<file path="config.mk">
export PLATFORM = ihp-sg13g2
export DESIGN_NAME = control_sequencer
export DESIGN_NICKNAME = d
export VERILOG_FILES = /design/src/rtl/control_sequencer_pkg.sv /design/src/rtl/control_sequencer_opcode_class.sv /design/src/rtl/control_sequencer.sv
export SDC_FILE = /design/constraint.sdc
export NUM_CORES = 1
export LEC_CHECK = 0
export BUFFER_PORTS_ARGS = -buffer_cell sg13g2_buf_2
export CAP_MARGIN = 0
export CELL_PAD_IN_SITES_DETAIL_PLACEMENT = 2
export CELL_PAD_IN_SITES_GLOBAL_PLACEMENT = 2
export CORE_MARGIN = 20
export CORE_UTILIZATION = 20
export DETAILED_ROUTE_END_ITERATION = 7
export PLACE_DENSITY = 0.73
export SLEW_MARGIN = 20
export SYNTH_ARGS = -nofsm -noshare
export SYNTH_HDL_FRONTEND = slang
export SYNTH_HIERARCHICAL = 1
export SYNTH_SLANG_ARGS = --single-unit
export TNS_END_PERCENT = 50
</file>
<file path="constraint.sdc">
create_clock -name clock -period 1.4 [get_ports clock]
set_clock_uncertainty 0.1 [all_clocks]
set_input_delay 0.28 -clock clock [delete_from_list [all_inputs] [get_ports clock]]
set_output_delay 0.28 -clock clock [all_outputs]
set_load 0.005 [all_outputs]
</file>
<file path="src/rtl/control_sequencer_pkg.sv">
// Shared definitions for the hardwired control sequencer: opcodes, ALU
// selects, state encoding, opcode classes and the control-line bundle.
package control_sequencer_pkg;

  localparam int OPW  = 5;
  localparam int ALUW = 4;

  // Opcodes found in IR[31:27]
  localparam logic [OPW-1:0] OP_LD   = 5'b00000;
  localparam logic [OPW-1:0] OP_LDI  = 5'b00001;
  localparam logic [OPW-1:0] OP_ST   = 5'b00010;
  localparam logic [OPW-1:0] OP_ADD  = 5'b00011;
  localparam logic [OPW-1:0] OP_SUB  = 5'b00100;
  localparam logic [OPW-1:0] OP_AND  = 5'b00101;
  localparam logic [OPW-1:0] OP_OR   = 5'b00110;
  localparam logic [OPW-1:0] OP_ADDI = 5'b01100;
  localparam logic [OPW-1:0] OP_ANDI = 5'b01101;
  localparam logic [OPW-1:0] OP_ORI  = 5'b01110;
  localparam logic [OPW-1:0] OP_BR   = 5'b10010;
  localparam logic [OPW-1:0] OP_JR   = 5'b10100;
  localparam logic [OPW-1:0] OP_NOP  = 5'b11010;
  localparam logic [OPW-1:0] OP_HALT = 5'b11011;

  // ALU operation selects
  localparam logic [ALUW-1:0] ALU_ADD = 4'd0;
  localparam logic [ALUW-1:0] ALU_SUB = 4'd1;
  localparam logic [ALUW-1:0] ALU_AND = 4'd2;
  localparam logic [ALUW-1:0] ALU_OR  = 4'd3;

  // Sequencer states; RST is only occupied while reset is held
  typedef enum logic [3:0] {
    ST_RST  = 4'd0,
    ST_T0   = 4'd1,
    ST_T1   = 4'd2,
    ST_T2   = 4'd3,
    ST_T3   = 4'd4,
    ST_T4   = 4'd5,
    ST_T5   = 4'd6,
    ST_T6   = 4'd7,
    ST_T7   = 4'd8,
    ST_HALT = 4'd9
  } state_e;

  // Bit positions of the one-hot opcode class vector
  localparam int NCLASS     = 10;
  localparam int CL_ALU_RR  = 0;
  localparam int CL_ALU_IMM = 1;
  localparam int CL_LDI     = 2;
  localparam int CL_LD      = 3;
  localparam int CL_ST      = 4;
  localparam int CL_BR      = 5;
  localparam int CL_JR      = 6;
  localparam int CL_NOP     = 7;
  localparam int CL_HALT    = 8;
  localparam int CL_BAD     = 9;

  // Every control line the sequencer can drive in one cycle
  typedef struct packed {
    logic            gra;
    logic            grb;
    logic            grc;
    logic            rin;
    logic            rout;
    logic            baout;
    logic            cout;
    logic            pcout;
    logic            mdrout;
    logic            zlowout;
    logic            pcin;
    logic            irin;
    logic            marin;
    logic            mdrin;
    logic            yin;
    logic            zin;
    logic            conin;
    logic            incpc;
    logic            read;
    logic            write;
    logic            run;
    logic            illegal;
    logic [ALUW-1:0] alu_op;
  } ctrl_t;

  // ALU select for register/immediate arithmetic opcodes
  function automatic logic [ALUW-1:0] alu_sel(input logic [OPW-1:0] op);
    case (op)
      OP_SUB:          alu_sel = ALU_SUB;
      OP_AND, OP_ANDI: alu_sel = ALU_AND;
      OP_OR,  OP_ORI:  alu_sel = ALU_OR;
      default:         alu_sel = ALU_ADD;
    endcase
  endfunction

endpackage

</file>
<file path="src/rtl/control_sequencer_opcode_class.sv">
// Combinational opcode classifier: maps IR[31:27] to a one-hot class vector
// so the sequencer reasons about instruction families, not raw opcodes.
module opcode_class
  import control_sequencer_pkg::*;
(
  input  logic [OPW-1:0]    i_opcode,
  output logic [NCLASS-1:0] o_class
);

  // One-hot class decode; anything unlisted is flagged as bad
  always_comb begin
    o_class = '0;
    case (i_opcode)
      OP_ADD, OP_SUB, OP_AND, OP_OR: o_class[CL_ALU_RR]  = 1'b1;
      OP_ADDI, OP_ANDI, OP_ORI:      o_class[CL_ALU_IMM] = 1'b1;
      OP_LDI:                        o_class[CL_LDI]     = 1'b1;
      OP_LD:                         o_class[CL_LD]      = 1'b1;
      OP_ST:                         o_class[CL_ST]      = 1'b1;
      OP_BR:                         o_class[CL_BR]      = 1'b1;
      OP_JR:                         o_class[CL_JR]      = 1'b1;
      OP_NOP:                        o_class[CL_NOP]     = 1'b1;
      OP_HALT:                       o_class[CL_HALT]    = 1'b1;
      default:                       o_class[CL_BAD]     = 1'b1;
    endcase
  end

endmodule

</file>
<file path="src/rtl/control_sequencer.sv">
// Hardwired Moore control unit. Only the step state is registered; every
// control line is decoded from the state and the current IR opcode. Fetch
// is T0-T2, execute T3-T7, and each instruction returns to T0 (or HALT when
// stop is high on the edge that would enter T0).
module control_sequencer
  import control_sequencer_pkg::*;
(
  input  logic            clock,
  input  logic            reset_n,
  input  logic [31:0]     ir,
  input  logic            con_ff,
  input  logic            stop,
  output logic            Gra,
  output logic            Grb,
  output logic            Grc,
  output logic            Rin,
  output logic            Rout,
  output logic            BAout,
  output logic            Cout,
  output logic            PCout,
  output logic            MDRout,
  output logic            Zlowout,
  output logic            PCin,
  output logic            IRin,
  output logic            MARin,
  output logic            MDRin,
  output logic            Yin,
  output logic            Zin,
  output logic            CONin,
  output logic            IncPC,
  output logic            Read,
  output logic            Write,
  output logic [ALUW-1:0] alu_op,
  output logic            run,
  output logic            illegal,
  output logic [3:0]      o_state
);

  state_e            r_state;
  state_e            w_end_state;
  logic [NCLASS-1:0] w_cls;
  logic [OPW-1:0]    w_opcode;
  logic              w_multi_cycle_mem;
  ctrl_t             w_ctrl;
  logic              w_unused_ir;

  assign w_opcode    = ir[31:27];
  assign w_unused_ir = ^ir[26:0];

  opcode_class u_opcode_class (
    .i_opcode (w_opcode),
    .o_class  (w_cls)
  );

  // Where an instruction goes when it finishes: stop diverts to HALT
  assign w_end_state = stop ? ST_HALT : ST_T0;

  // ld, st and br run past T5
  assign w_multi_cycle_mem = w_cls[CL_LD] | w_cls[CL_ST] | w_cls[CL_BR];

  // Step register and next-step selection
  always_ff @(posedge clock or negedge reset_n) begin
    if (!reset_n) begin
      r_state <= ST_RST;
    end else begin
      case (r_state)
        ST_RST:  r_state <= w_end_state;
        ST_T0:   r_state <= ST_T1;
        ST_T1:   r_state <= ST_T2;
        ST_T2:   r_state <= ST_T3;
        ST_T3: begin
          if (w_cls[CL_HALT])
            r_state <= ST_HALT;
          else if (w_cls[CL_JR] | w_cls[CL_NOP] | w_cls[CL_BAD])
            r_state <= w_end_state;
          else
            r_state <= ST_T4;
        end
        ST_T4:   r_state <= ST_T5;
        ST_T5:   r_state <= w_multi_cycle_mem ? ST_T6 : w_end_state;
        ST_T6:   r_state <= (w_cls[CL_LD] | w_cls[CL_ST]) ? ST_T7 : w_end_state;
        ST_T7:   r_state <= w_end_state;
        ST_HALT: r_state <= ST_HALT;
        default: r_state <= ST_RST;
      endcase
    end
  end

  // Control-line decode from the current step and opcode class
  always_comb begin
    w_ctrl = '0;
    case (r_state)
      ST_T0: begin
        w_ctrl.run   = 1'b1;
        w_ctrl.pcout = 1'b1;
        w_ctrl.marin = 1'b1;
        w_ctrl.incpc = 1'b1;
        w_ctrl.zin   = 1'b1;
      end
      ST_T1: begin
        w_ctrl.run     = 1'b1;
        w_ctrl.zlowout = 1'b1;
        w_ctrl.pcin    = 1'b1;
        w_ctrl.read    = 1'b1;
        w_ctrl.mdrin   = 1'b1;
      end
      ST_T2: begin
        w_ctrl.run    = 1'b1;
        w_ctrl.mdrout = 1'b1;
        w_ctrl.irin   = 1'b1;
      end
      ST_T3: begin
        w_ctrl.run = 1'b1;
        if (w_cls[CL_ALU_RR] | w_cls[CL_ALU_IMM]) begin
          w_ctrl.grb  = 1'b1;
          w_ctrl.rout = 1'b1;
          w_ctrl.yin  = 1'b1;
        end else if (w_cls[CL_LDI] | w_cls[CL_LD] | w_cls[CL_ST]) begin
          w_ctrl.grb   = 1'b1;
          w_ctrl.baout = 1'b1;
          w_ctrl.yin   = 1'b1;
        end else if (w_cls[CL_BR]) begin
          w_ctrl.gra   = 1'b1;
          w_ctrl.rout  = 1'b1;
          w_ctrl.conin = 1'b1;
        end else if (w_cls[CL_JR]) begin
          w_ctrl.gra  = 1'b1;
          w_ctrl.rout = 1'b1;
          w_ctrl.pcin = 1'b1;
        end else if (w_cls[CL_BAD]) begin
          w_ctrl.illegal = 1'b1;
        end
      end
      ST_T4: begin
        w_ctrl.run = 1'b1;
        if (w_cls[CL_ALU_RR]) begin
          w_ctrl.grc    = 1'b1;
          w_ctrl.rout   = 1'b1;
          w_ctrl.zin    = 1'b1;
          w_ctrl.alu_op = alu_sel(w_opcode);
        end else if (w_cls[CL_ALU_IMM]) begin
          w_ctrl.cout   = 1'b1;
          w_ctrl.zin    = 1'b1;
          w_ctrl.alu_op = alu_sel(w_opcode);
        end else if (w_cls[CL_LDI] | w_cls[CL_LD] | w_cls[CL_ST]) begin
          w_ctrl.cout   = 1'b1;
          w_ctrl.zin    = 1'b1;
          w_ctrl.alu_op = ALU_ADD;
        end else if (w_cls[CL_BR]) begin
          w_ctrl.pcout = 1'b1;
          w_ctrl.yin   = 1'b1;
        end
      end
      ST_T5: begin
        w_ctrl.run = 1'b1;
        if (w_cls[CL_ALU_RR] | w_cls[CL_ALU_IMM] | w_cls[CL_LDI]) begin
          w_ctrl.zlowout = 1'b1;
          w_ctrl.gra     = 1'b1;
          w_ctrl.rin     = 1'b1;
        end else if (w_cls[CL_LD] | w_cls[CL_ST]) begin
          w_ctrl.zlowout = 1'b1;
          w_ctrl.marin   = 1'b1;
        end else if (w_cls[CL_BR]) begin
          w_ctrl.cout   = 1'b1;
          w_ctrl.zin    = 1'b1;
          w_ctrl.alu_op = ALU_ADD;
        end
      end
      ST_T6: begin
        w_ctrl.run = 1'b1;
        if (w_cls[CL_LD]) begin
          w_ctrl.read  = 1'b1;
          w_ctrl.mdrin = 1'b1;
        end else if (w_cls[CL_ST]) begin
          // MDR loads the store data from the bus, so no memory read here
          w_ctrl.gra   = 1'b1;
          w_ctrl.rout  = 1'b1;
          w_ctrl.mdrin = 1'b1;
        end else if (w_cls[CL_BR]) begin
          w_ctrl.zlowout = 1'b1;
          w_ctrl.pcin    = con_ff;
        end
      end
      ST_T7: begin
        w_ctrl.run = 1'b1;
        if (w_cls[CL_LD]) begin
          w_ctrl.mdrout = 1'b1;
          w_ctrl.gra    = 1'b1;
          w_ctrl.rin    = 1'b1;
        end else if (w_cls[CL_ST]) begin
          w_ctrl.write = 1'b1;
        end
      end
      default: w_ctrl = '0;
    endcase
  end

  assign Gra     = w_ctrl.gra;
  assign Grb     = w_ctrl.grb;
  assign Grc     = w_ctrl.grc;
  assign Rin     = w_ctrl.rin;
  assign Rout    = w_ctrl.rout;
  assign BAout   = w_ctrl.baout;
  assign Cout    = w_ctrl.cout;
  assign PCout   = w_ctrl.pcout;
  assign MDRout  = w_ctrl.mdrout;
  assign Zlowout = w_ctrl.zlowout;
  assign PCin    = w_ctrl.pcin;
  assign IRin    = w_ctrl.irin;
  assign MARin   = w_ctrl.marin;
  assign MDRin   = w_ctrl.mdrin;
  assign Yin     = w_ctrl.yin;
  assign Zin     = w_ctrl.zin;
  assign CONin   = w_ctrl.conin;
  assign IncPC   = w_ctrl.incpc;
  assign Read    = w_ctrl.read;
  assign Write   = w_ctrl.write;
  assign alu_op  = w_ctrl.alu_op;
  assign run     = w_ctrl.run;
  assign illegal = w_ctrl.illegal;
  assign o_state = r_state;

endmodule

</file>
; ---- Word-level counts from Yosys, hierarchy flattened
; Cells that the tools add are included.
[totals]
reg_bits = 4
out_inout_bits = 30
elab_cells = 119
[classes]
eq_ne = 22
n_mux = 79
bitwise = 8
reduce_logical = 9
[ops]
columns = op, count
row1 = 1-bit 2-to-1 mux, 52
row2 = 4-bit case mux with 9 select lines, 1
row3 = 4-bit 2-to-1 mux, 8
row4 = 5-bit equality test (second input constant), 4
row5 = 4-bit by 3-bit equality test with 1-bit output (second input constant), 4
row6 = 1-bit case mux with 2 select lines, 8
row7 = 5-bit by 3-bit equality test with 1-bit output (second input constant), 3
row8 = 5-bit by 4-bit equality test with 1-bit output (second input constant), 3
row9 = 14-bit OR reduction, 1
row10 = 1-bit case mux with 3 select lines, 4
row11 = 5-bit by 2-bit equality test with 1-bit output (second input constant), 2
row12 = 4-bit by 2-bit equality test with 1-bit output (second input constant), 2
row13 = 4-bit equality test (second input constant), 2
row14 = 2-bit 2-to-1 mux, 4
row15 = 1-bit OR, 8
row16 = 8-bit OR reduction, 1
row17 = 2-bit case mux with 3 select lines, 1
row18 = 2-bit OR reduction, 3
row19 = 5-bit by 1-bit equality test with 1-bit output (second input constant), 1
row20 = 5-bit logical NOT, 1
row21 = 4-bit by 1-bit equality test with 1-bit output (second input constant), 1
row22 = 4-bit logical NOT, 1
row23 = 1-bit case mux with 4 select lines, 1
row24 = 4-bit OR reduction, 1
row25 = 3-bit OR reduction, 1

; ---- Logic depth before layout (Yosys ltp)
; Gate-level depths: netlist of run 1.
[logic_depth]
word_depth = 8
depth_mapped = 8
depth_no_buf = 7

; ---- By module
; Netlist of run 1, hierarchy kept.
[modules_own_cells]
columns = mod, n_inst, cells_each, area_per_inst_um2, seq_area_each_um2
row1 = control_sequencer, 1, 108, 1230.0, 196.0
row2 = opcode_class, 1, 26, 241.3, 0.0

; ---- Worst setup path after synthesis of run 1
; Ideal clock, no wire load.
[synth_path]
kind = input-to-output
startpoint = input ir[31]
endpoint = output Zin
t_arrival_ns = 1.142
path_slack_ns = -0.122
stages = 7
path_buffers = 0
cell_sequence = or2_2 nor2b_2 nor2b_1 nor3_2 nor2b_2 mux2_1 or2_1
[synth_via]
elab_chain_cells = 8
[synth_lines]
columns = element, line
row1 = start: declaration, control_sequencer.sv:10  ; input logic [31:0] ir,
row2 = 5-bit logical NOT *, control_sequencer_opcode_class.sv:13  ; case (i_opcode)
row3 = 1-bit 2-to-1 mux *, control_sequencer_opcode_class.sv:13
row4 = via w_cls[3], control_sequencer.sv:41  ; logic [NCLASS-1:0] w_cls;
row5 = 1-bit OR (2 in a row), control_sequencer.sv:145  ; end else if (w_cls[CL_LDI] | w_cls[CL_LD] | w_cls[CL_ST]) begin
row6 = 1-bit 2-to-1 mux, control_sequencer.sv:145
row7 = 1-bit 2-to-1 mux, control_sequencer.sv:141  ; end else if (w_cls[CL_ALU_IMM]) begin
row8 = 1-bit 2-to-1 mux, control_sequencer.sv:136  ; if (w_cls[CL_ALU_RR]) begin
row9 = 1-bit case mux with 3 select lines *, control_sequencer.sv:92  ; case (r_state)
row10 = end: declaration, control_sequencer.sv:28  ; output logic Zin,
; The timed path passes the listed nets; every way through them passes the cells marked *.

; ---- Final worst setup path of run 1
[layout_path]
startpoint = input ir[31]
endpoint = output Cout
[layout_via]
elab_chain_cells = 8
[layout_lines]
columns = element, line
row1 = 5-bit logical NOT *, control_sequencer_opcode_class.sv:13
row2 = 1-bit 2-to-1 mux *, control_sequencer_opcode_class.sv:13
row3 = via w_cls[3], control_sequencer.sv:41
row4 = 1-bit OR (2 in a row), control_sequencer.sv:145
row5 = 1-bit 2-to-1 mux, control_sequencer.sv:145
row6 = 1-bit 2-to-1 mux, control_sequencer.sv:141
row7 = 2-bit 2-to-1 mux, control_sequencer.sv:136
row8 = 1-bit case mux with 2 select lines *, control_sequencer.sv:92
row9 = end: declaration, control_sequencer.sv:19  ; output logic Cout,
; Marked as above.

==> summary.txt, run 1 <==
Place
  • Count of placed standard cells including taps: approximately 210
  • Detailed Place HPWL: 5030 microns
  • Final Wtd Congestion: 0.548
  • Placed instance area: approximately 0.0021 sq mm
  • Port Buffers: 36

Clock network
  • Number of sinks on the clock net: 4
  • Clock latency on the worst-skew pair: ~0.15 ns
  • Worst-path clk slew: around 0.03 ns
  • CTS tree: done
  • Root Driver: sg13g2_buf_4
  • Number of clock buffers inserted by TritonCTS: 3
  • Largest buffer count on any clock path: 2
  • H-tree Lvls: 1
  • Number of hold buffers added after CTS: 0

STA
  • Count of final hold-check violations: 0
  • Transition time at the pin with the least slew margin: 0.298 ns
  • Min cycle time layout: between 1.5 and 2 ns
  • Worst setup margin: -0.238 ns
  • Max Slew Vio Count: 0
  • Maximum operating frequency: just over 600 MHz
  • Relative slew slack: 88.1%
  • Pins over their fanout limit: 0
  • TNS Setup: -3.38 ns
  • Setup repair after global routing missed its margin: yes
  • Period utilisation layout: 117%
  • Total setup violations reported at the end of the flow: 21

Synthesis
  • Cell type contributing the most total cell area after synthesis: sg13g2_dfrbpq_1
  • Fraction of synthesized cell area taken by the top area cell type: 13.3%
  • Synthesized netlist cell count: approximately 130
  • Count of synthesis-stage warnings from yosys: 4
  • Cells taking the most area after synthesis: sg13g2_dfrbpq_1 (13%), sg13g2_nor2_1 (6.9%), sg13g2_o21ai_1 (6.2%)
  • Number of storage elements in the synthesis netlist: 4
  • Avg Cell Area, Syn: 11.0 sq um
  • Share of synthesized area occupied by flip-flops and latches: 13.3%
  • Top cell types by occurrence after synthesis: sg13g2_nor2_1 (14), sg13g2_o21ai_1 (10), sg13g2_nor3_1 (9), sg13g2_inv_1 (8), sg13g2_nand2_1 (8)
  • Netlist Area Pre-Place: 0.00147 sq mm
  • Top-count cell post-synth: sg13g2_nor2_1
  • Number of library cell types mapped by synthesis: 31
  • Ys flop type: sg13g2_dfrbpq_1

Routing
  • Detailed Route Iter0 Violations: 54
  • Routed wirelength normalized by instance count: 28.6 microns
  • Residual antenna-violating net count after detailed routing: 0
  • Vias per cell: 5.56
  • Final routed wirelength across all metal layers: 6660 microns
  • Sum of routed wire segments on Metal2: 4010 microns
  • Count of TritonRoute iterations in the first routing pass: 4
  • Total via count after detailed routing: ~1300
  • Metal3 WL post-DR: 2570 microns
  • Remaining DRCs: 0
  • Metal4 routed wirelength: 76 microns

Status
  • Failing checks: negative setup slack
  • Run status: finished, violations left

Layout
  • Final std cell area, no fill: 0.00263 sq mm
  • Largest register FFs: 4
  • Antenna cells: 0
  • Share of layout cells above drive strength 1: between 40 and 50%
  • Non-filler instance count after layout: 233
  • Number of nets in the finished design: 271
  • Final core utilization: 38.7%
  • Fillers: 526
  • Area grow syn2layout: 78.5%

Floorplanning
  • Row cnt: 21
  • Height of the chip: approximately 130 microns
  • Placeable Area: 0.00678 sq mm
  • Die X-Extent: 126 microns
  • Die footprint: 0.0158 sq mm
  • Initial Utilization: 21.7%
  • Number of tap cells inserted: 0
  • Boundary Pins: 66

GRT
  • Wire length of the first global-routing pass: 9630 microns
  • Total overflow reported by the global router: 0
  • Antenna violations before repair: 0
  • Largest net degree at the start of global routing: 9
  • Overall track demand over capacity in global routing: 5.41%
  • Number of global-route vias before repair: 1355

Pwr
  • Ratio of total power to cell area: approximately 460 mW/mm^2
  • Total power of the final layout: ~0.0012 W
  • IR Drop Worst-Case VDD: 2.30 mV
  • Leakage power: 266 nW

Critical path
  • CP Launch Type: input pin
  • Data arrival time of the worst path: 1.26 ns
  • Data required time at the worst endpoint: 1.02 ns
  • Worst setup path category: in -> out
  • Register-to-register setup slack: between 0.3 and 0.4 ns
  • Biggest fanout along the worst timing path: 3
  • Category of the worst setup path capture point: primary output

Job
  • Max capacitance violation total: 0

Min path
  • Hold/Removal Path Class: reg -> reg
==> per-layer routing <==
layer   GRT usage, %  vias to the layer above  part of all wire [%]
Metal1             -                      658                     -
Metal2          15.2                      620                    60
Metal3          7.45                       17                    39
Metal4             0                        0                   1.1
Metal5             0                        -                     0
==> worst max-delay path, stage by stage <==
cell and delay (ns):
sg13g2_buf_16 0.06, sg13g2_or2_2 0.15, sg13g2_nor2b_2 0.07, sg13g2_nor2b_2 0.15, sg13g2_nor3_2 0.06, sg13g2_buf_2 0.09, sg13g2_nor2b_2 0.09, sg13g2_mux2_1 0.14
sg13g2_nor2b_2 0.11, sg13g2_buf_2 0.08
==> layout make-up <==
type / instances / area, sq um / share of cell area [%]
Inverter: 8 / 50.8 / 1.93
Clock buffer: 3 / 43.5 / 1.66
Sequential cell: 4 / 203 / 7.73
Multi-Input combinational cell: 114 / 1260 / 48.1
Tie cell: 2 / 14.5 / 0.552
Timing Repair Buffer: 102 / 1050 / 40.0
==> per-stage QoR <==
step | hold slack [ns] | setup slack [ns]
after floorplan | 0.246 | -0.0386
final | 0.185 | -0.238
after detailed placement | 0.212 | -0.366
after global placement | 0.181 | -0.288
after global routing | 0.198 | -0.297
after CTS | 0.220 | -0.239
==> cell families (layout without fill, tap and decap cells) <==
| family | after synthesis | in the layout | synth area share, % |
|---|---|---|---|
| AND/OR/NAND/NOR | 84 | 84 | 54.4 |
| multiplexers | 2 | 2 | 2.47 |
| other | 1 | 2 | 0.493 |
| buffers and inverters | 15 | 113 | 9.00 |
| XOR/XNOR | 5 | 5 | 4.93 |
| flip-flops | 4 | 4 | 13.3 |
| AO/OA/AOI/OAI | 23 | 23 | 15.4 |
==> worst paths after layout <==
kind                                  from    endpoint  depth (start not counted)
min in group asynchronous          reset_n  o_state[0]                          1
worst max register to register  o_state[3]  o_state[3]                          6
worst max-delay path                ir[31]        Cout                         10
worst min-delay path            o_state[3]  o_state[1]                          1
worst min register to register  o_state[3]  o_state[1]                          1
max in group asynchronous          reset_n  o_state[1]                          1
==> where the power goes <==
part	internal [W]	switching [W]
Combinational	0.000394	0.000414
Sequential	0.000233	0.0000460
Clock	0.0000777	0.0000316
==> timing repair <==
| item | in CTS | in global routing |
|---|---|---|
| setup endpoints to repair | 22 | 25 |
| setup buffers | 12 | 10 |
| pin swaps | 22 | 15 |
| resized for setup | 29 | 22 |
==> cell usage in the layout (no fill, tap or decap) <==
cell and n:
sg13g2_a21o_1 3, sg13g2_a21oi_1 5, sg13g2_a21oi_2 1, sg13g2_a22oi_1 4, sg13g2_and2_1 4, sg13g2_and3_1 1
sg13g2_and4_1 1, sg13g2_buf_1 44, sg13g2_buf_16 4, sg13g2_buf_2 48, sg13g2_buf_4 6, sg13g2_buf_8 3
sg13g2_dfrbpq_2 4, sg13g2_inv_1 6, sg13g2_inv_2 1, sg13g2_inv_4 1, sg13g2_mux2_1 2, sg13g2_nand2_1 6
sg13g2_nand2_2 2, sg13g2_nand2b_1 5, sg13g2_nand2b_2 3, sg13g2_nand3_1 7, sg13g2_nand3b_1 1, sg13g2_nand4_1 2
sg13g2_nor2_1 9, sg13g2_nor2_2 8, sg13g2_nor2b_1 2, sg13g2_nor2b_2 7, sg13g2_nor3_1 5, sg13g2_nor3_2 7
sg13g2_nor4_2 4, sg13g2_o21ai_1 10, sg13g2_or2_1 6, sg13g2_or2_2 2, sg13g2_or3_1 2, sg13g2_tielo 2
sg13g2_xnor2_1 4, sg13g2_xor2_1 1
No activity file was read; power rests on OpenSTA's default activity.
==> run 2: changes to the inputs <==
--- a/config.mk
+++ b/config.mk
@@ -11,7 +11,7 @@
 export CELL_PAD_IN_SITES_GLOBAL_PLACEMENT = 2
 export CORE_MARGIN = 20
-export CORE_UTILIZATION = 20
+export CORE_UTILIZATION = 22
 export DETAILED_ROUTE_END_ITERATION = 7
-export PLACE_DENSITY = 0.73
+export PLACE_DENSITY = 0.76
 export SLEW_MARGIN = 20
 export SYNTH_ARGS = -nofsm -noshare
==> constraint.sdc (replaced) <==
create_clock -name clock -period 1.75 [get_ports clock]
set_clock_uncertainty 0.1 [all_clocks]
set_input_delay 0.35 -clock clock [delete_from_list [all_inputs] [get_ports clock]]
set_output_delay 0.35 -clock clock [all_outputs]
set_load 0.05 [all_outputs]
==> run 2 against run 1 <==
Non-clock buffer count is 8 lower. The run still ends with negative setup slack unresolved. Via count is 1.5% higher. Flip-flop and latch count stayed put. Critical path depth stayed put. Hold slack better by 0.11 ns. Register-to-register slack better by 0.24 ns. Design area is 3.7% higher. Wire length is 6.2% higher. Count of clock-buffer cells in the layout stayed put.
==> summary.txt, run 2 (synthesized netlist as in run 1, its figures left out) <==
GRT
  • Total overflow reported by the global router: 0 (unchanged)
  • Antenna violations before repair: 0 (unchanged)
  • Largest net degree at the start of global routing: 9 (unchanged)
  • Number of global-route vias before repair: 1424 (+5.1%)
  • Wire length of the first global-routing pass: 10200 microns (+6.2%)
  • Overall track demand over capacity in global routing: 6.13% (+0.72 points)

Min path
  • Hold/Removal Path Class: in -> async

Critical path
  • Data arrival time of the worst path: 1.42 ns (+0.16 ns)
  • Data required time at the worst endpoint: 1.30 ns (+0.28 ns)
  • End of the worst register-to-register path: o_state[3]
  • Register-to-register setup slack: 0.58 ns (+0.24 ns)
  • Launch instance of the worst register-to-register path: o_state[1]
  • Biggest fanout along the worst timing path: 5 (+2)
  • Depth of the worst register-to-register path: 5 (-1)
  • Worst setup path category: in -> out
  • Category of the worst setup path capture point: primary output
  • CP Launch Type: input pin

Layout
  • Share of layout cells above drive strength 1: 37.8% (-5.6 points)
  • Leading cell type in the layout, fill and taps excluded: sg13g2_buf_1
  • Area grow syn2layout: 85.2%
  • Final std cell area, no fill: 0.00273 sq mm (+3.7%)
  • Fillers: 422 (-20%)
  • Number of nets in the finished design: 263 (-3.0%)
  • Largest register FFs: 4 (unchanged)
  • Antenna cells: 0 (unchanged)
  • Most frequent cells in the layout: sg13g2_buf_1 (46), sg13g2_buf_2 (23), sg13g2_buf_8 (16)

STA
  • Total setup violations reported at the end of the flow: 18 (-14%)
  • Worst setup margin: -0.119 ns (+0.120 ns)
  • Period utilisation layout: 107%
  • Setup repair after global routing missed its margin: yes
  • Pins over their fanout limit: 0 (unchanged)
  • Transition time at the pin with the least slew margin: 0.382 ns (+0.0842 ns)
  • Maximum operating frequency: 535 MHz
  • Min cycle time layout: 1.87 ns
  • Relative slew slack: 84.8% (-3.4 points)
  • Max Slew Vio Count: 0 (unchanged)
  • Count of final hold-check violations: 0 (unchanged)

Pwr
  • Internal Pwr Total: 0.000614 W (-13%)
  • Leakage power: 239 nW (-10%)
  • Sequential group share of total power: 17.4% (-5.9 points)
  • IR Drop Worst-Case VDD: 2.53 mV (+10%)
  • Clock share of power: 6.8% (-2.4 points)
  • Switching fraction of total power: 52.7% (+12 points)
  • Combinational Power Share: 75.8% (+8.3 points)
  • Ratio of total power to cell area: 476 mW/mm^2 (+4.6%)
  • Net switching power of the design: 0.000684 W (+39%)

Routing
  • Metal4 routed wirelength: 64 microns (-16%)
  • Detailed Route Iter0 Violations: 40 (-26%)
  • Final routed wirelength across all metal layers: 7070 microns (+6.2%)
  • Sum of routed wire segments on Metal2: 4170 microns (+4.0%)
  • Total via count after detailed routing: 1315 (+1.5%)
  • Residual antenna-violating net count after detailed routing: 0 (unchanged)
  • Count of TritonRoute iterations in the first routing pass: 4 (unchanged)
  • Routed wirelength normalized by instance count: 31.4 microns (+10%)
  • Vias per cell: 5.84 (+5.2%)
  • Remaining DRCs: 0 (unchanged)
  • Metal3 WL post-DR: 2840 microns (+10%)

Place
  • Detailed Place HPWL: 4950 microns (-1.6%)
  • Port Buffers: 36 (unchanged)
  • Placed instance area: 0.00206 sq mm (-3.6%)
  • Minimum setup slack after placement: -0.212 ns (+0.155 ns)
  • Final Wtd Congestion: 0.488 (-11%)

Floorplanning
  • Die X-Extent: 122 microns (-3.2%)
  • Height of the chip: 122 microns (-3.2%)
  • Number of tap cells inserted: 0 (unchanged)
  • Row cnt: 20 (-4.8%)
  • Initial Utilization: 23.9% (+2.2 points)
  • Die footprint: 0.0148 sq mm (-6.2%)
  • Placeable Area: 0.00617 sq mm (-9.0%)
  • Boundary Pins: 66 (unchanged)

Clock network
  • H-tree Lvls: 1 (unchanged)
  • Root Driver: sg13g2_buf_4
  • Number of clock buffers inserted by TritonCTS: 3 (unchanged)
  • CTS tree: done
  • Worst-path clk slew: 0.03 ns (about the same)
  • Number of hold buffers added after CTS: 0 (unchanged)
  • Clock latency on the worst-skew pair: 0.15 ns (about the same)
  • Number of sinks on the clock net: 4 (unchanged)
  • Largest buffer count on any clock path: 2 (unchanged)

Status
  • Run status: finished, violations left
  • Failing checks: negative setup slack

Job
  • Max capacitance violation total: 0 (unchanged)
run 2: cell types whose count changed in the layout (fill, tap and decap cells not counted), sizes merged:
cell  before  now
buf      105   97
run 2: repair_timing:
action / 4_1_cts / 5_1_grt
setup buffers: 9 / 8
resized for setup: 48 / 23
setup endpoints to repair: 18 / 20
pin swaps: 14 / 18
run 2: metal layers:
metal	part of all wire (%)	vias to the layer above	track usage, %
Metal3	40	12	8.79
Metal4	0.91	0	0
Metal1	-	640	-
Metal2	59	663	16.7
Metal5	0	-	0
run 2: final cells by class:
class	instances	area, sq um	share of cell area [%]
multi-input cells	114	1250	45.9
tie cells	2	14.5	0.533
clock buffers	3	43.5	1.60
inverters	8	45.4	1.66
flip-flops and latches	4	196	7.19
repair buffers	94	1170	43.1
run 2: worst max path at each step:
stage	slack, ns	endpoint	startpoint	depth (start not counted)
CTS	-0.07	MARin	ir[30]	7
global placement	-0.13	Zin	ir[29]	10
floorplan	-0.09	Cout	ir[29]	7
finish	-0.12	Zlowout	ir[31]	10
global route	-0.19	Zlowout	ir[31]	10
detailed placement	-0.21	Zin	ir[29]	10
run 2: stage by stage:
stage                     setup TNS [ns]  total power (W)  cells  hold WS [ns]  utilization, %
after global placement            -0.920          0.00100    206         0.285            33.4
after CTS                         -0.585          0.00123    217         0.293            40.7
after floorplan                   -0.242         0.000806    135         0.347               -
after detailed placement           -2.22          0.00103    206         0.281            33.4
after global routing               -2.48          0.00137    225         0.296            44.2
final                              -1.18          0.00130    225         0.299            44.2
run 2: worst max-delay path, cell delays in order:
cell and delay [ns]:
sg13g2_buf_16 0.06, sg13g2_or2_2 0.14, sg13g2_buf_1 0.08, sg13g2_nor3_2 0.17
sg13g2_nor3_2 0.08, sg13g2_nor2b_2 0.12, sg13g2_buf_2 0.09, sg13g2_o21ai_1 0.09
sg13g2_a21o_1 0.14, sg13g2_buf_8 0.10
run 2: power by group through the flow:
| stage | clock network (W) | registers [W] | logic (W) |
|---|---|---|---|
| after floorplan | 0 | 0.000267 | 0.000539 |
| after global placement | 0 | 0.000218 | 0.000783 |
| after detailed placement | 0 | 0.000221 | 0.000813 |
| after CTS | 0.0000867 | 0.000222 | 0.000925 |
| after global routing | 0.0000936 | 0.000228 | 0.00104 |
| final | 0.0000878 | 0.000226 | 0.000985 |
==> run 3: changes to the inputs <==
- CTS_BUF_LIST: unset -> sg13g2_buf_16
==> run 3 against run 2 <==
Cell count shrank 0.44%. Combinational power shrank 0.6%. Register-to-register slack gained 0.03 ns. The flow still finishes with violations (negative setup slack). Critical path type unchanged. Utilization grew 1.1 points. Worst setup slack lost 0.016 ns. Maximum frequency shrank 0.85%. Clock power grew to 3.5 times the previous value. Count of clock-buffer cells in the layout is the same. Flip-flop and latch count is the same. Largest cell class unchanged.
==> summary.txt, run 3 (synthesized netlist as in run 1, its figures left out) <==
Status
  • Run status: finished, violations left
  • Failing checks: negative setup slack

Routing
  • Detailed Route Iter0 Violations: 63 (+57%)
  • Metal3 WL post-DR: 2880 microns (+1.3%)
  • Count of TritonRoute iterations in the first routing pass: 4 (unchanged)
  • Remaining DRCs: 0 (unchanged)
  • Metal4 routed wirelength: 241 microns (+280%)
  • Residual antenna-violating net count after detailed routing: 0 (unchanged)
  • Final routed wirelength across all metal layers: 7520 microns (+6.3%)
  • Routed wirelength normalized by instance count: 33.6 microns (+6.8%)
  • Sum of routed wire segments on Metal2: 4370 microns (+4.9%)
  • Vias per cell: 6.04 (+3.4%)
  • Total via count after detailed routing: 1354 (+3.0%)

Layout
  • Largest register FFs: 4 (unchanged)
  • Number of nets in the finished design: 262 (-0.38%)
  • Area grow syn2layout: 90.0%
  • Non-filler instance count after layout: 224 (-0.44%)
  • Antenna cells: 0 (unchanged)
  • Leading cell type in the layout, fill and taps excluded: sg13g2_buf_1
  • Final std cell area, no fill: 0.00280 sq mm (+2.6%)
  • Most frequent cells in the layout: sg13g2_buf_1 (47), sg13g2_buf_2 (22), sg13g2_buf_8 (15)
  • Share of layout cells above drive strength 1: 37.1% (-0.72 points)

Pwr
  • Ratio of total power to cell area: 539 mW/mm^2 (+13%)
  • Switching fraction of total power: 47.6% (-5.1 points)
  • Combinational Power Share: 64.9% (-11 points)
  • Sequential group share of total power: 14.9% (-2.5 points)
  • Clock share of power: 20.2% (+13 points)
  • Internal Pwr Total: 0.000790 W (+29%)
  • Net switching power of the design: 0.000718 W (+4.9%)
  • IR Drop Worst-Case VDD: 7.30 mV (+190%)
  • Leakage power: 233 nW (-2.4%)

Floorplanning
  • Boundary Pins: 66 (unchanged)
  • Height of the chip: 122 microns (unchanged)
  • Row cnt: 20 (unchanged)
  • Placeable Area: 0.00617 sq mm (unchanged)
  • Initial Utilization: 23.9% (unchanged)
  • Die X-Extent: 122 microns (unchanged)
  • Number of tap cells inserted: 0 (unchanged)
  • Die footprint: 0.0148 sq mm (unchanged)

GRT
  • Number of global-route vias before repair: 1458 (+2.4%)
  • Antenna violations before repair: 0 (unchanged)
  • Overall track demand over capacity in global routing: 6.63% (+0.50 points)
  • Total overflow reported by the global router: 0 (unchanged)
  • Largest net degree at the start of global routing: 9 (unchanged)
  • Wire length of the first global-routing pass: 10800 microns (+5.5%)

Place
  • Placed instance area: 0.00206 sq mm (unchanged)
  • Detailed Place HPWL: 4950 microns (unchanged)
  • Count of placed standard cells including taps: 206 (unchanged)
  • Final Wtd Congestion: 0.488 (unchanged)
  • Port Buffers: 36 (unchanged)

Clock network
  • Clock latency on the worst-skew pair: 0.12 ns (-0.03 ns)
  • CTS tree: done
  • Number of hold buffers added after CTS: 0 (unchanged)
  • Worst-path clk slew: 0.02 ns (about the same)
  • H-tree Lvls: 1 (unchanged)
  • Largest buffer count on any clock path: 2 (unchanged)
  • Root Driver: sg13g2_buf_16
  • Number of clock buffers inserted by TritonCTS: 3 (unchanged)
  • Number of sinks on the clock net: 4 (unchanged)

Critical path
  • Category of the worst setup path capture point: primary output
  • Worst setup path category: in -> out
  • CP Launch Type: input pin
  • Data arrival time of the worst path: 1.43 ns (about the same)
  • Data required time at the worst endpoint: 1.30 ns (about the same)
  • Biggest fanout along the worst timing path: 5 (unchanged)
  • Register-to-register setup slack: 0.61 ns (+0.03 ns)

STA
  • Transition time at the pin with the least slew margin: 0.292 ns (-0.0898 ns)
  • Min cycle time layout: 1.88 ns (+0.0159 ns)
  • Count of final hold-check violations: 0 (unchanged)
  • TNS Setup: -1.27 ns (-0.0866 ns)
  • Setup repair after global routing missed its margin: yes
  • Relative slew slack: 88.3% (+3.6 points)
  • Maximum operating frequency: 531 MHz (-0.85%)
  • Max Slew Vio Count: 0 (unchanged)
  • Period utilisation layout: 108% (+0.91 points)
  • Total setup violations reported at the end of the flow: 17 (-1)
  • Final Hold Slack: 0.305 ns (+0.00672 ns)
  • Pins over their fanout limit: 0 (unchanged)
  • Worst setup margin: -0.134 ns (-0.0159 ns)

Job
  • Max capacitance violation total: 0 (unchanged)

Min path
  • Hold/Removal Path Class: reg -> reg
## run 3: cell count changes in the layout (fill, tap and decap cells not counted), sizes merged
| cell | previous run | this run |
|---|---|---|
| buf | 97 | 96 |
## run 3: path summary, 6_finish.rpt
| kind | cells after the start | start | endpoint |
|---|---|---|---|
| max | 10 | ir[31] | Zlowout |
| min | 2 | o_state[0] | o_state[3] |
| max reg2reg | 4 | o_state[0] | o_state[3] |
| min reg2reg | 2 | o_state[0] | o_state[3] |
| max in group asynchronous | 1 | reset_n | o_state[3] |
| min in group asynchronous | 1 | reset_n | o_state[1] |
## run 3: layer usage
| layer | global-route usage (%) | part of all wire, % |
|---|---|---|
| Metal2 | 17.6 | 58 |
| Metal3 | 9.63 | 38 |
| Metal4 | 0.293 | 3.2 |
| Metal5 | 0 | 0.35 |
## run 3: worst max-delay path, cell delays in order
cell	delay (ns)
sg13g2_buf_16	0.06
sg13g2_or2_2	0.15
sg13g2_nor2b_2	0.07
sg13g2_nor2b_2	0.16
sg13g2_nor3_2	0.07
sg13g2_nor2b_2	0.12
sg13g2_buf_1	0.09
sg13g2_o21ai_1	0.10
sg13g2_a21o_1	0.15
sg13g2_buf_8	0.10
## run 3: power groups by stage
| stage | Sequential [W] | Clock, W | Combinational (W) |
|---|---|---|---|
| finish | 0.000224 | 0.000305 | 0.000979 |
| global route | 0.000230 | 0.000313 | 0.00103 |
| CTS | 0.000221 | 0.000301 | 0.000952 |
| detailed placement | 0.000221 | 0 | 0.000813 |
| global placement | 0.000218 | 0 | 0.000783 |
| floorplan | 0.000267 | 0 | 0.000539 |
## run 3: layout make-up
type / instances / area (sq um)
Fill cell: 433 / 3370
Inverter: 8 / 49.0
Sequential cell: 4 / 196
Multi-Input combinational cell: 114 / 1250
Tie cell: 2 / 14.5
Clock buffer: 3 / 136
Timing Repair Buffer: 93 / 1150
## run 3: what timing repair did
item,CTS,global route
setup buffers,11,7
endpoints found under the setup margin,18,20
gates resized for setup,53,17
pin swaps,14,9
## run 3: through the flow
step / setup WS (ns) / utilization (%) / total power, W
finish: -0.134 / 45.3 / 0.00151
global route: -0.200 / 45.3 / 0.00157
CTS: -0.0622 / 43.5 / 0.00147
detailed placement: -0.212 / 33.4 / 0.00103
global placement: -0.127 / 33.4 / 0.00100
floorplan: -0.0907 / - / 0.000806
